--- src/rtl/inpr_fifo_team1_pkg.sv ---
// Shared constants for the INPR input FIFO.
//   INPR_DATA_W    : default word width of the input device
//   INPR_EMPTY_PAT : value presented on out_INPR when no word is buffered
package inpr_fifo_team1_pkg;
  localparam int INPR_DATA_W = 8;
  localparam logic [INPR_DATA_W-1:0] INPR_EMPTY_PAT = {INPR_DATA_W{1'b1}};
endpackage

--- src/rtl/inpr_fifo_team1_mem.sv ---
// Storage array for the INPR FIFO: DEPTH x DATA_W registers,
// one synchronous write port and one asynchronous read port.
//   clk   : rising-edge clock
//   we    : write enable
//   waddr : write address
//   wdata : write data
//   raddr : read address (combinational read)
//   rdata : read data
module inpr_fifo_team1_mem
  import inpr_fifo_team1_pkg::*;
#(
  parameter int DATA_W = INPR_DATA_W,
  parameter int DEPTH  = 4,
  parameter int AW     = $clog2(DEPTH)
) (
  input  logic              clk,
  input  logic              we,
  input  logic [AW-1:0]     waddr,
  input  logic [DATA_W-1:0] wdata,
  input  logic [AW-1:0]     raddr,
  output logic [DATA_W-1:0] rdata
);

  logic [DEPTH-1:0][DATA_W-1:0] mem;

  always_ff @(posedge clk) begin
    if (we) mem[waddr] <= wdata;
  end

  assign rdata = mem[raddr];

endmodule

--- src/rtl/inpr_fifo_team1.sv ---
// INPR/FGI input FIFO. Buffers up to DEPTH words from the input device and
// presents the head word (registered) plus FGI to the CPU, which pops with
// RST_FGI. Adds back-pressure (INPR_rdy), sticky overflow (OVF) and an
// IEN-gated interrupt request.
//   clk, RST        : clock, synchronous active-high reset
//   in_INPR/LD_INPR : device data / push strobe
//   INPR_rdy        : not full
//   out_INPR        : head word, all-ones when empty
//   FGI             : word available
//   RST_FGI         : pop head word
//   IEN / irq       : interrupt enable / FGI & IEN
//   OVF / CLR_OVF   : sticky dropped-push flag / clear
//   count           : words stored, 0..DEPTH
module inpr_fifo_team1
  import inpr_fifo_team1_pkg::*;
#(
  parameter int DATA_W = INPR_DATA_W,
  parameter int DEPTH  = 4
) (
  input  logic                      clk,
  input  logic                      RST,
  input  logic [DATA_W-1:0]         in_INPR,
  input  logic                      LD_INPR,
  output logic                      INPR_rdy,
  output logic [DATA_W-1:0]         out_INPR,
  output logic                      FGI,
  input  logic                      RST_FGI,
  input  logic                      IEN,
  output logic                      irq,
  output logic                      OVF,
  input  logic                      CLR_OVF,
  output logic [$clog2(DEPTH):0]    count
);

  localparam int AW = $clog2(DEPTH);
  localparam logic [AW:0] FULL_CNT = (AW+1)'(DEPTH);
  localparam logic [DATA_W-1:0] EMPTY_PAT = {DATA_W{1'b1}};

  logic [AW-1:0]     wr_ptr, rd_ptr, rd_ptr_nxt;
  logic [AW:0]       count_nxt;
  logic              push, pop, drop;
  logic [DATA_W-1:0] head_rd;

  // A pop frees a slot in the same cycle, so a full FIFO still accepts a push
  // when it is popped simultaneously.
  assign pop  = RST_FGI & FGI;
  assign push = LD_INPR & ((count != FULL_CNT) | pop);
  assign drop = LD_INPR & ~push;

  assign rd_ptr_nxt = pop ? rd_ptr + 1'b1 : rd_ptr;

  always_comb begin
    count_nxt = count;
    if (push && !pop)      count_nxt = count + 1'b1;
    else if (pop && !push) count_nxt = count - 1'b1;
  end

  inpr_fifo_team1_mem #(
    .DATA_W (DATA_W),
    .DEPTH  (DEPTH),
    .AW     (AW)
  ) u_mem (
    .clk   (clk),
    .we    (push),
    .waddr (wr_ptr),
    .wdata (in_INPR),
    .raddr (rd_ptr_nxt),
    .rdata (head_rd)
  );

  always_ff @(posedge clk) begin
    if (RST) begin
      wr_ptr   <= '0;
      rd_ptr   <= '0;
      count    <= '0;
      OVF      <= 1'b0;
      out_INPR <= EMPTY_PAT;
    end else begin
      if (push) wr_ptr <= wr_ptr + 1'b1;
      rd_ptr <= rd_ptr_nxt;
      count  <= count_nxt;
      // Set has priority over clear.
      if (drop)         OVF <= 1'b1;
      else if (CLR_OVF) OVF <= 1'b0;
      // When exactly one word remains after a push, that word is the one being
      // written this cycle; forward it because the array holds it only after
      // the edge.
      if (count_nxt == '0)                out_INPR <= EMPTY_PAT;
      else if (push && count_nxt == 1'b1) out_INPR <= in_INPR;
      else                                out_INPR <= head_rd;
    end
  end

  assign FGI      = (count != '0);
  assign INPR_rdy = (count != FULL_CNT);
  assign irq      = FGI & IEN;

endmodule
--- config.mk ---
export PLATFORM = asap7
export DESIGN_NAME = inpr_fifo_team1
export DESIGN_NICKNAME = d
export VERILOG_FILES = /design/src/rtl/inpr_fifo_team1_pkg.sv /design/src/rtl/inpr_fifo_team1_mem.sv /design/src/rtl/inpr_fifo_team1.sv
export SDC_FILE = /design/constraint.sdc
export NUM_CORES = 1
export LEC_CHECK = 0
export BUFFER_PORTS_ARGS = -buffer_cell BUFx2_ASAP7_75t_R
export CAP_MARGIN = 30
export CELL_PAD_IN_SITES_DETAIL_PLACEMENT = 0
export CELL_PAD_IN_SITES_GLOBAL_PLACEMENT = 1
export CORE_UTILIZATION = 30
export CORNER = WC
export CTS_BUF_LIST = BUFx16f_ASAP7_75t_R
export CTS_CLUSTER_DIAMETER = 50
export DETAILED_ROUTE_END_ITERATION = 16
export PLACE_DENSITY = 0.56
export SKIP_CTS_REPAIR_TIMING = 1
export SYNTH_ARGS = -nofsm -noshare
export SYNTH_HDL_FRONTEND = slang
export SYNTH_SLANG_ARGS = --single-unit
--- constraint.sdc ---
# times in ps, capacitances in fF
create_clock -name clk -period 990 [get_ports clk]
set_input_delay 198 -clock clk [delete_from_list [all_inputs] [get_ports clk]]
set_output_delay 198 -clock clk [all_outputs]
set_load 10 [all_outputs]
==> results of run 1 <==
[cell usage after synthesis, drive strengths merged]
master	count	area, um2
OAI22	1	0.146
OR4	2	0.204
BUF	20	2.26
XOR2	2	0.321
AO31	1	0.233
AO21	44	3.85
OR3	5	0.437
NAND2	7	0.612
DFFHQN	48	14.0
NOR2	40	3.50
XNOR2	1	0.160
OR5	1	0.117
INV	24	1.09
AOI21	1	0.117
AND3	24	2.22
OA21	20	2.04
AOI211	9	1.57
AO221	2	0.292
AND4	1	0.102
AND5	1	0.117
OA31	1	0.219
AND2	5	0.437
[worst max-delay path, stage by stage, from the launching register on]
cell	delay [ps]
DFFHQNx1	120
AND3x4	75
INVx4	17
AND2x2	29
BUFx2	56
[power by group]
part           switching [mW]  internal, mW  leakage, nW
registers             0.00806        0.0662          147
clock network          0.0179        0.0331         44.2
logic                  0.0177        0.0207          239
[registers in the layout, indices dropped and copies added (netlist names)]
register and flops:
u_mem.mem 32, wr_ptr 2, out_INPR 8, OVF 1, count 3, rd_ptr 2
[worst max path at each step]
stage                              from                      to  slack (ps)  cells after the start
finish              count[1]$_SDFF_PP0_                     irq         436                      4
CTS                 count[1]$_SDFF_PP0_                     irq         435                      4
global placement                RST_FGI  out_INPR[4]$_SDFF_PP1_         398                      6
detailed placement              RST_FGI  out_INPR[4]$_SDFF_PP1_         390                      6
floorplan           count[1]$_SDFF_PP0_                INPR_rdy         485                      4
global route        count[1]$_SDFF_PP0_                     irq         424                      4
[area by class of cell]
class	count	area [um2]	area share
Clock buffer	6	1.92	0.0504
Clock inverter	2	0.131	0.00344
Inverter	24	1.09	0.0287
Multi-Input combinational cell	168	16.7	0.438
Sequential cell	48	14.0	0.367
Tap cell	78	2.27	0.0596
Timing Repair Buffer	28	2.04	0.0535
[metrics by stage]
step | hold WS [ps] | utilization | total power [mW] | instance area (um2) | instances
after global routing | 107 | 0.342 | 0.169 | 38.2 | 354
after CTS | 104 | 0.342 | 0.165 | 38.2 | 354
after detailed placement | 103 | 0.324 | 0.114 | 36.1 | 346
after floorplan | 99.5 | - | 0.111 | 34.0 | 260
after global placement | 103 | 0.324 | 0.114 | 36.1 | 346
final | 103 | 0.342 | 0.164 | 38.2 | 354
[routing by layer]
metal / GRT usage / wire length [um] / share of wire / up-vias
M1: - / - / - / 901
M2: 0.115 / 284 / 0.44 / 1153
M3: 0.0992 / 307 / 0.48 / 63
M4: 0.0145 / 33 / 0.051 / 18
M5: 0.0165 / 15 / 0.023 / 0
M6: 0 / 0 / 0 / 0
M7: 0 / 0 / 0 / -
[cell usage in the layout (no fill, tap or decap), drive strengths merged, types with 5 or more instances in the layout]
master / count
NAND2: 7
AO21: 44
DFFHQN: 48
AOI211: 9
AND3: 24
AND2: 5
OA21: 20
BUF: 34
NOR2: 40
OR3: 5
INV: 26
[kinds of logic after synthesis]
kind of cell	synth area share
xor gates and xnor gates	0.0141
AOI/OAI and AO/OA	0.249
buffers and inverters	0.0985
DFF	0.411
and+or+nand+nor	0.227
==> flow_summary.yaml, run 1 <==
setup_path:
  regToRegSetupSlack_ps: 486
  required_ps: 792
  regToRegEndpoint: "out_INPR[4]$_SDFF_PP1_"
  path_class: "flop to output pin"
  rr_worst_depth: 6
  rr_startpoint: "count[1]$_SDFF_PP0_"
  cp-end-kind: "output pin"
  start_kind: "flop"
  arrival_ps: 356
  cp_max_fo: 9
hold_path:
  min_path_type: "flop to flop"
  min-delay-start: "OVF$_SDFFE_PP0P_"
  hold_path_end: "OVF$_SDFFE_PP0P_"
  hold_path_depth: 2
clock_network:
  clk_pin_slew_worst_paths_ps: 17
  cts_buffer_depth: 2
  clock_sinks: 48
  htreeDepth: 2
  cts_tree: "done"
  cts_root_buffer: "BUFx16f"
  clk_latency_ps: 57
  cts_made_buffers: 5
floorplanning:
  die_w_um: 12.7
  die_y_um: 12.7
  dieArea_um2: 160
  io_pins: 29
  initial_utilization: 0.305
  placement_rows: 39
  core-area_um2: 111
timing:
  finalHoldViolations: 0
  min_period_over_period: 0.559
  worst_slack_ps: 436
  timing.fmax_mhz: 1810
  fin_crit_ps: 554
  drv_slew: 0
  relSlewSlack: 0.256
  rsz0062_at_grt: "false"
  setup-violations-final: 0
  skew_ps: 3.55
  worst_pin_slew_ps: 238
  setup_tns_ps: 0
cells_and_area:
  drive_gt1_frac: 0.246
  syn2layout_area_growth_pct: 12.1
  nNetsFinal: 289
  nFillCells: 551
  n_antenna_cell: 0
routing:
  final_antenna_net_count: 0
  wire_per_inst_um: 1.81
  vias: 2135
  routed_wl_um: 641
  firstDrtPassIters: 3
  viasPerCell: 6.03
  drt_iter0_drc: 28
  drc: 0
global_route:
  overflow: 0
  grt_usage: 0.0501
  grt_pass1_vias: 2061
  grt_pass1_wl_um: 1020
  grt_start_max_net_pins: 19
logic_synthesis:
  netlist_area_um2: 34.0
  syn_nets: 274
  synth_seq_area_share: 0.411
  ys_seq_elements: 48
  yosys_warnings: 1
  synthCells: 260
  avgSynthCellArea_um2: 0.131
  synth_cell_types: 28
power_and_ir_drop:
  p_leak_nw: 430
  power_density_nw_per_um2: 4300
  peakVddDrop_mv: 1.36
outcome:
  outcome: "completed"
placement:
  numPortBuffers: 28
  gp_congestion: 0.510
  place_ws_ps: 390
  dp_hpwl_um: 439
job:
  maxCapViolations: 0
No activity file was read; power rests on OpenSTA's default activity.
==> run 2: changes to the inputs <==
==> constraint.sdc (replaced) <==
# times in ps, capacitances in fF
create_clock -name clk -period 551 [get_ports clk]
set_input_delay 110.2 -clock clk [delete_from_list [all_inputs] [get_ports clk]]
set_output_delay 110.2 -clock clk [all_outputs]
set_load 10 [all_outputs]
==> run 2 against run 1 <==
- global-route usage is 0.12 points higher
- clock-buffer cell count shrank 1
- total power rose by 73%
- clock power is 57% higher
- die area stayed put
- worst hold slack worse by 25 ps
- setup slack worse by 350 ps
- sequential share of layout area is 0.15 points lower
- first-iteration DRC count is 7.1% lower
- clock skew fell by 0.50 ps
- highest routed layer unchanged
==> flow_summary.yaml, run 2 (same netlist as run 1, synthesis figures left out) <==
outcome:
  outcome: "completed"
timing:
  drv_slew: 0
  worst_pin_slew_ps: 160
  hold-worst-slack_ps: 78.4
  setup-violations-final: 0
  fin_crit_ps: 466
  relSlewSlack: 0.501
  min_period_over_period: 0.847
  finalHoldViolations: 0
  skew_ps: 3.06
  timing.fmax_mhz: 2140
  setup_tns_ps: 0
  rsz0062_at_grt: "false"
  worst_slack_ps: 84.6
power_and_ir_drop:
  power_density_nw_per_um2: 7400
  peakVddDrop_mv: 2.39
  p_leak_nw: 435
cells_and_area:
  regMostFlops: "u_mem.mem"
  n_antenna_cell: 0
  largest_reg_flops: 32
  final_common_cell: "DFFHQNx1"
  fin_util: 0.344
  multi_input_area_um2: 16.7
  syn2layout_area_growth_pct: 12.5
  nNetsFinal: 295
  seq_area_um2: 14.0
  largest_registers: "u_mem.mem (32), out_INPR (8), count (3)"
  nFillCells: 566
  drive_gt1_frac: 0.255
  mostFrequentLayoutCells: "DFFHQNx1 (48), AO21x1 (44), NOR2x1 (40)"
global_route:
  grt_pass1_vias: 2076
  grt_usage: 0.0513
  overflow: 0
  grt_start_max_net_pins: 18
  grt_pass1_wl_um: 1040
floorplanning:
  placement_rows: 39
  die_y_um: 12.7
  initial_utilization: 0.305
  die_w_um: 12.7
  dieArea_um2: 160
  io_pins: 29
  core-area_um2: 111
job:
  maxCapViolations: 0
routing:
  final_antenna_net_count: 0
  drt_iter0_drc: 26
  routed_wl_um: 657
  viasPerCell: 6.06
  drc: 0
  firstDrtPassIters: 2
  vias: 2182
  wire_per_inst_um: 1.83
placement:
  place_ws_ps: 82.9
  gp_congestion: 0.519
  dp_hpwl_um: 442
  numPortBuffers: 28
setup_path:
  regToRegSetupSlack_ps: 91
  cp-end-kind: "output pin"
  required_ps: 441
  cp_max_fo: 9
  cpLargestDelayFamily: "flip-flops"
  critPathLaunch: "count[1]$_SDFF_PP0_"
  rr_startpoint: "count[1]$_SDFF_PP0_"
  path_buf_inv: 2
  start_kind: "flop"
  slowest_delay_ps: 120
  crit_chain: "AND3x4 > INVx4 > AND2x2 > BUFx2"
  path_class: "flop to output pin"
  arrival_ps: 356
  critPathSlowestCell: "DFFHQNx1"
clock_network:
  cts_made_buffers: 5
  htreeDepth: 2
  clk_pin_slew_worst_paths_ps: 16
  cts_tree: "done"
  clk_latency_ps: 57
  cts_root_buffer: "BUFx16f"
  cts_buffer_depth: 2
  clock_sinks: 48
hold_path:
  min_path_type: "input port to flop"
  min-delay-start: "RST"
## run 2: cell count changes in the layout (fill, tap and decap cells not counted)
cell     previous run  this run
BUFx2              28        32
BUFx3               0         2
BUFx16f             6         5
INVx3               1         0
INVx1              23        25
## run 2: metrics by stage
stage	instance area [um2]	power (mW)	std cells
after detailed placement	36.6	0.206	352
after global placement	36.6	0.205	352
after global routing	38.3	0.293	360
after floorplan	34.0	0.198	260
final	38.3	0.284	360
after CTS	38.3	0.286	360
## run 2: area by class of cell
class | instances | area share
Clock buffer | 5 | 0.0419
Clock inverter | 3 | 0.00381
Inverter | 24 | 0.0285
Multi-Input combinational cell | 168 | 0.436
Sequential cell | 48 | 0.365
Tap cell | 78 | 0.0594
Timing Repair Buffer | 34 | 0.0654
## run 2: final timing paths
| path | end | cells past startpoint |
|---|---|---|
| setup / recovery | irq | 4 |
| hold / removal | count[1]$_SDFF_PP0_ | 2 |
| setup reg to reg | out_INPR[6]$_SDFF_PP1_ | 5 |
| hold reg to reg | OVF$_SDFFE_PP0P_ | 2 |
## run 2: power breakdown
part / total (mW) / internal, mW / switching (mW)
logic: 0.0700 / 0.0376 / 0.0322
registers: 0.133 / 0.119 / 0.0142
clock network: 0.0802 / 0.0498 / 0.0303
total: 0.284 / 0.206 / 0.0767
## run 2: worst reg2reg max path, stage by stage (launching register included)
cell and delay, ps:
DFFHQNx1 120, AND3x4 76, OR4x1 69, NAND2x1 24
AND4x1 102, AOI211x1 54
## run 2: metal layers
layer | GRT usage | wire length (um)
M3 | 0.0949 | 298
M2 | 0.121 | 304
M7 | 0 | 0
M4 | 0.0187 | 34
M5 | 0.0170 | 19
M6 | 0 | 0
==> run 3: changes to the inputs <==
--- a/config.mk
+++ b/config.mk
@@ -14,7 +14,7 @@
 export CTS_BUF_LIST = BUFx16f_ASAP7_75t_R
 export CTS_CLUSTER_DIAMETER = 50
 export DETAILED_ROUTE_END_ITERATION = 16
-export PLACE_DENSITY = 0.56
+export PLACE_DENSITY = 0.58
 export SKIP_CTS_REPAIR_TIMING = 1
 export SYNTH_ARGS = -nofsm -noshare
 export SYNTH_HDL_FRONTEND = slang
==> constraint.sdc (replaced) <==
# times in ps, capacitances in fF
create_clock -name clk -period 390 [get_ports clk]
set_input_delay 78 -clock clk [delete_from_list [all_inputs] [get_ports clk]]
set_output_delay 78 -clock clk [all_outputs]
set_load 10 [all_outputs]
==> run 3 against run 2 <==
- via count increased by 2.2%
- largest power group unchanged
- design area increased by 5.5%
- worst hold slack got worse by 29 ps
- clock skew about the same
==> flow_summary.yaml, run 3 (same netlist as run 1, synthesis figures left out) <==
power_and_ir_drop:
  p_leak_nw: 489
  finalPower_mw: 0.418
  peakVddDrop_mv: 3.46
  power_density_nw_per_um2: 10300
cells_and_area:
  fin_area_um2: 40.4
  final_common_cell: "DFFHQNx1"
  seq_area_um2: 14.0
  nNetsFinal: 311
  mostFrequentLayoutCells: "DFFHQNx1 (48), AO21x1 (44), NOR2x1 (40)"
  nFillCells: 550
  multi_input_area_um2: 16.9
  syn2layout_area_growth_pct: 18.8
  drive_gt1_frac: 0.310
  largest_reg_flops: 32
  regMostFlops: "u_mem.mem"
  largest_registers: "u_mem.mem (32), out_INPR (8), count (3)"
  n_antenna_cell: 0
floorplanning:
  die_w_um: 12.7
  io_pins: 29
  die_y_um: 12.7
  dieArea_um2: 160
  initial_utilization: 0.305
  core-area_um2: 111
  placement_rows: 39
setup_path:
  cp_max_fo: 7
  arrival_ps: 297
  path_class: "flop to output pin"
  cp-end-kind: "output pin"
  critPathSlowestCell: "DFFHQNx1"
  start_kind: "flop"
  slowest_delay_ps: 82
  required_ps: 312
  crit_chain: "BUFx3 > INVx2 > OR3x1 > BUFx6f"
  path_buf_inv: 3
  cpLargestDelayFamily: "buffers and inverters"
clock_network:
  cts_root_buffer: "BUFx16f"
  clock_sinks: 48
  cts_buffer_depth: 2
  cts_tree: "done"
  clk_latency_ps: 56
  clk_pin_slew_worst_paths_ps: 16
  htreeDepth: 2
  cts_made_buffers: 5
timing:
  drv_slew: 0
  skew_ps: 3.04
  rsz0062_at_grt: "false"
  setup-violations-final: 0
  fin_crit_ps: 375
  finalHoldViolations: 0
  min_period_over_period: 0.962
  worst_slack_ps: 15.0
  relSlewSlack: 0.641
  worst_pin_slew_ps: 115
  timing.fmax_mhz: 2670
  setup_tns_ps: 0
global_route:
  grt_pass1_wl_um: 1050
  overflow: 0
  grt_usage: 0.0517
  grt_pass1_vias: 2118
  grt_start_max_net_pins: 18
job:
  maxCapViolations: 0
hold_path:
  min_path_type: "input port to flop"
routing:
  drc: 0
  wire_per_inst_um: 1.79
  final_antenna_net_count: 0
  viasPerCell: 5.95
  drt_iter0_drc: 47
  vias: 2230
  routed_wl_um: 670
  firstDrtPassIters: 3
placement:
  place_ws_ps: 6.90
  dp_hpwl_um: 475
  numPortBuffers: 28
  post_dp_cell_area_um2: 38.0
  gp_congestion: 0.510
outcome:
  outcome: "completed"
run 3: changes by cell type in the layout (fill, tap and decap cells not counted), sizes merged:
cell  change
BUF      +17
INV       -2
run 3: metal layers:
layer / track usage / share of wire / routed length (um) / vias up
M6: 0 / 0 / 0 / 0
M3: 0.101 / 0.46 / 311 / 64
M4: 0.0128 / 0.046 / 31 / 12
M7: 0 / 0 / 0 / -
M1: - / - / - / 944
M2: 0.124 / 0.47 / 314 / 1210
M5: 0.0155 / 0.019 / 13 / 0
run 3: worst paths after layout:
kind | startpoint | to | slack (ps) | depth (start not counted)
worst min register to register | OVF$_SDFFE_PP0P_ | OVF$_SDFFE_PP0P_ | 105 | 2
worst max register to register | count[1]$_SDFF_PP0_ | out_INPR[2]$_SDFF_PP1_ | 17 | 6
worst min-delay path | RST | count[1]$_SDFF_PP0_ | 49 | 2
worst max-delay path | count[0]$_SDFF_PP0_ | INPR_rdy | 15 | 4
run 3: final cells by class:
class / count / share of cell area
multi-input cells: 168 / 0.417
flip-flops and latches: 48 / 0.346
repair buffers: 50 / 0.103
well taps: 78 / 0.0563
clock buffers: 6 / 0.0476
inverters: 24 / 0.0278
clock inverters: 1 / 0.00144
run 3: where the power goes:
part / total (mW) / switching, mW / internal (mW)
Clock: 0.127 / 0.0439 / 0.0833
Sequential: 0.188 / 0.0195 / 0.168
Combinational: 0.103 / 0.0468 / 0.0556
Total: 0.418 / 0.110 / 0.307
run 3: stage by stage:
step | utilization | instances | hold slack, ps
3_3_place_gp | 0.341 | 366 | 104
5_1_grt | 0.363 | 375 | 50.3
3_5_place_dp | 0.341 | 366 | 104
2_1_floorplan | - | 260 | 71.0
6_report | 0.363 | 375 | 49.1
4_1_cts | 0.358 | 373 | 45.6
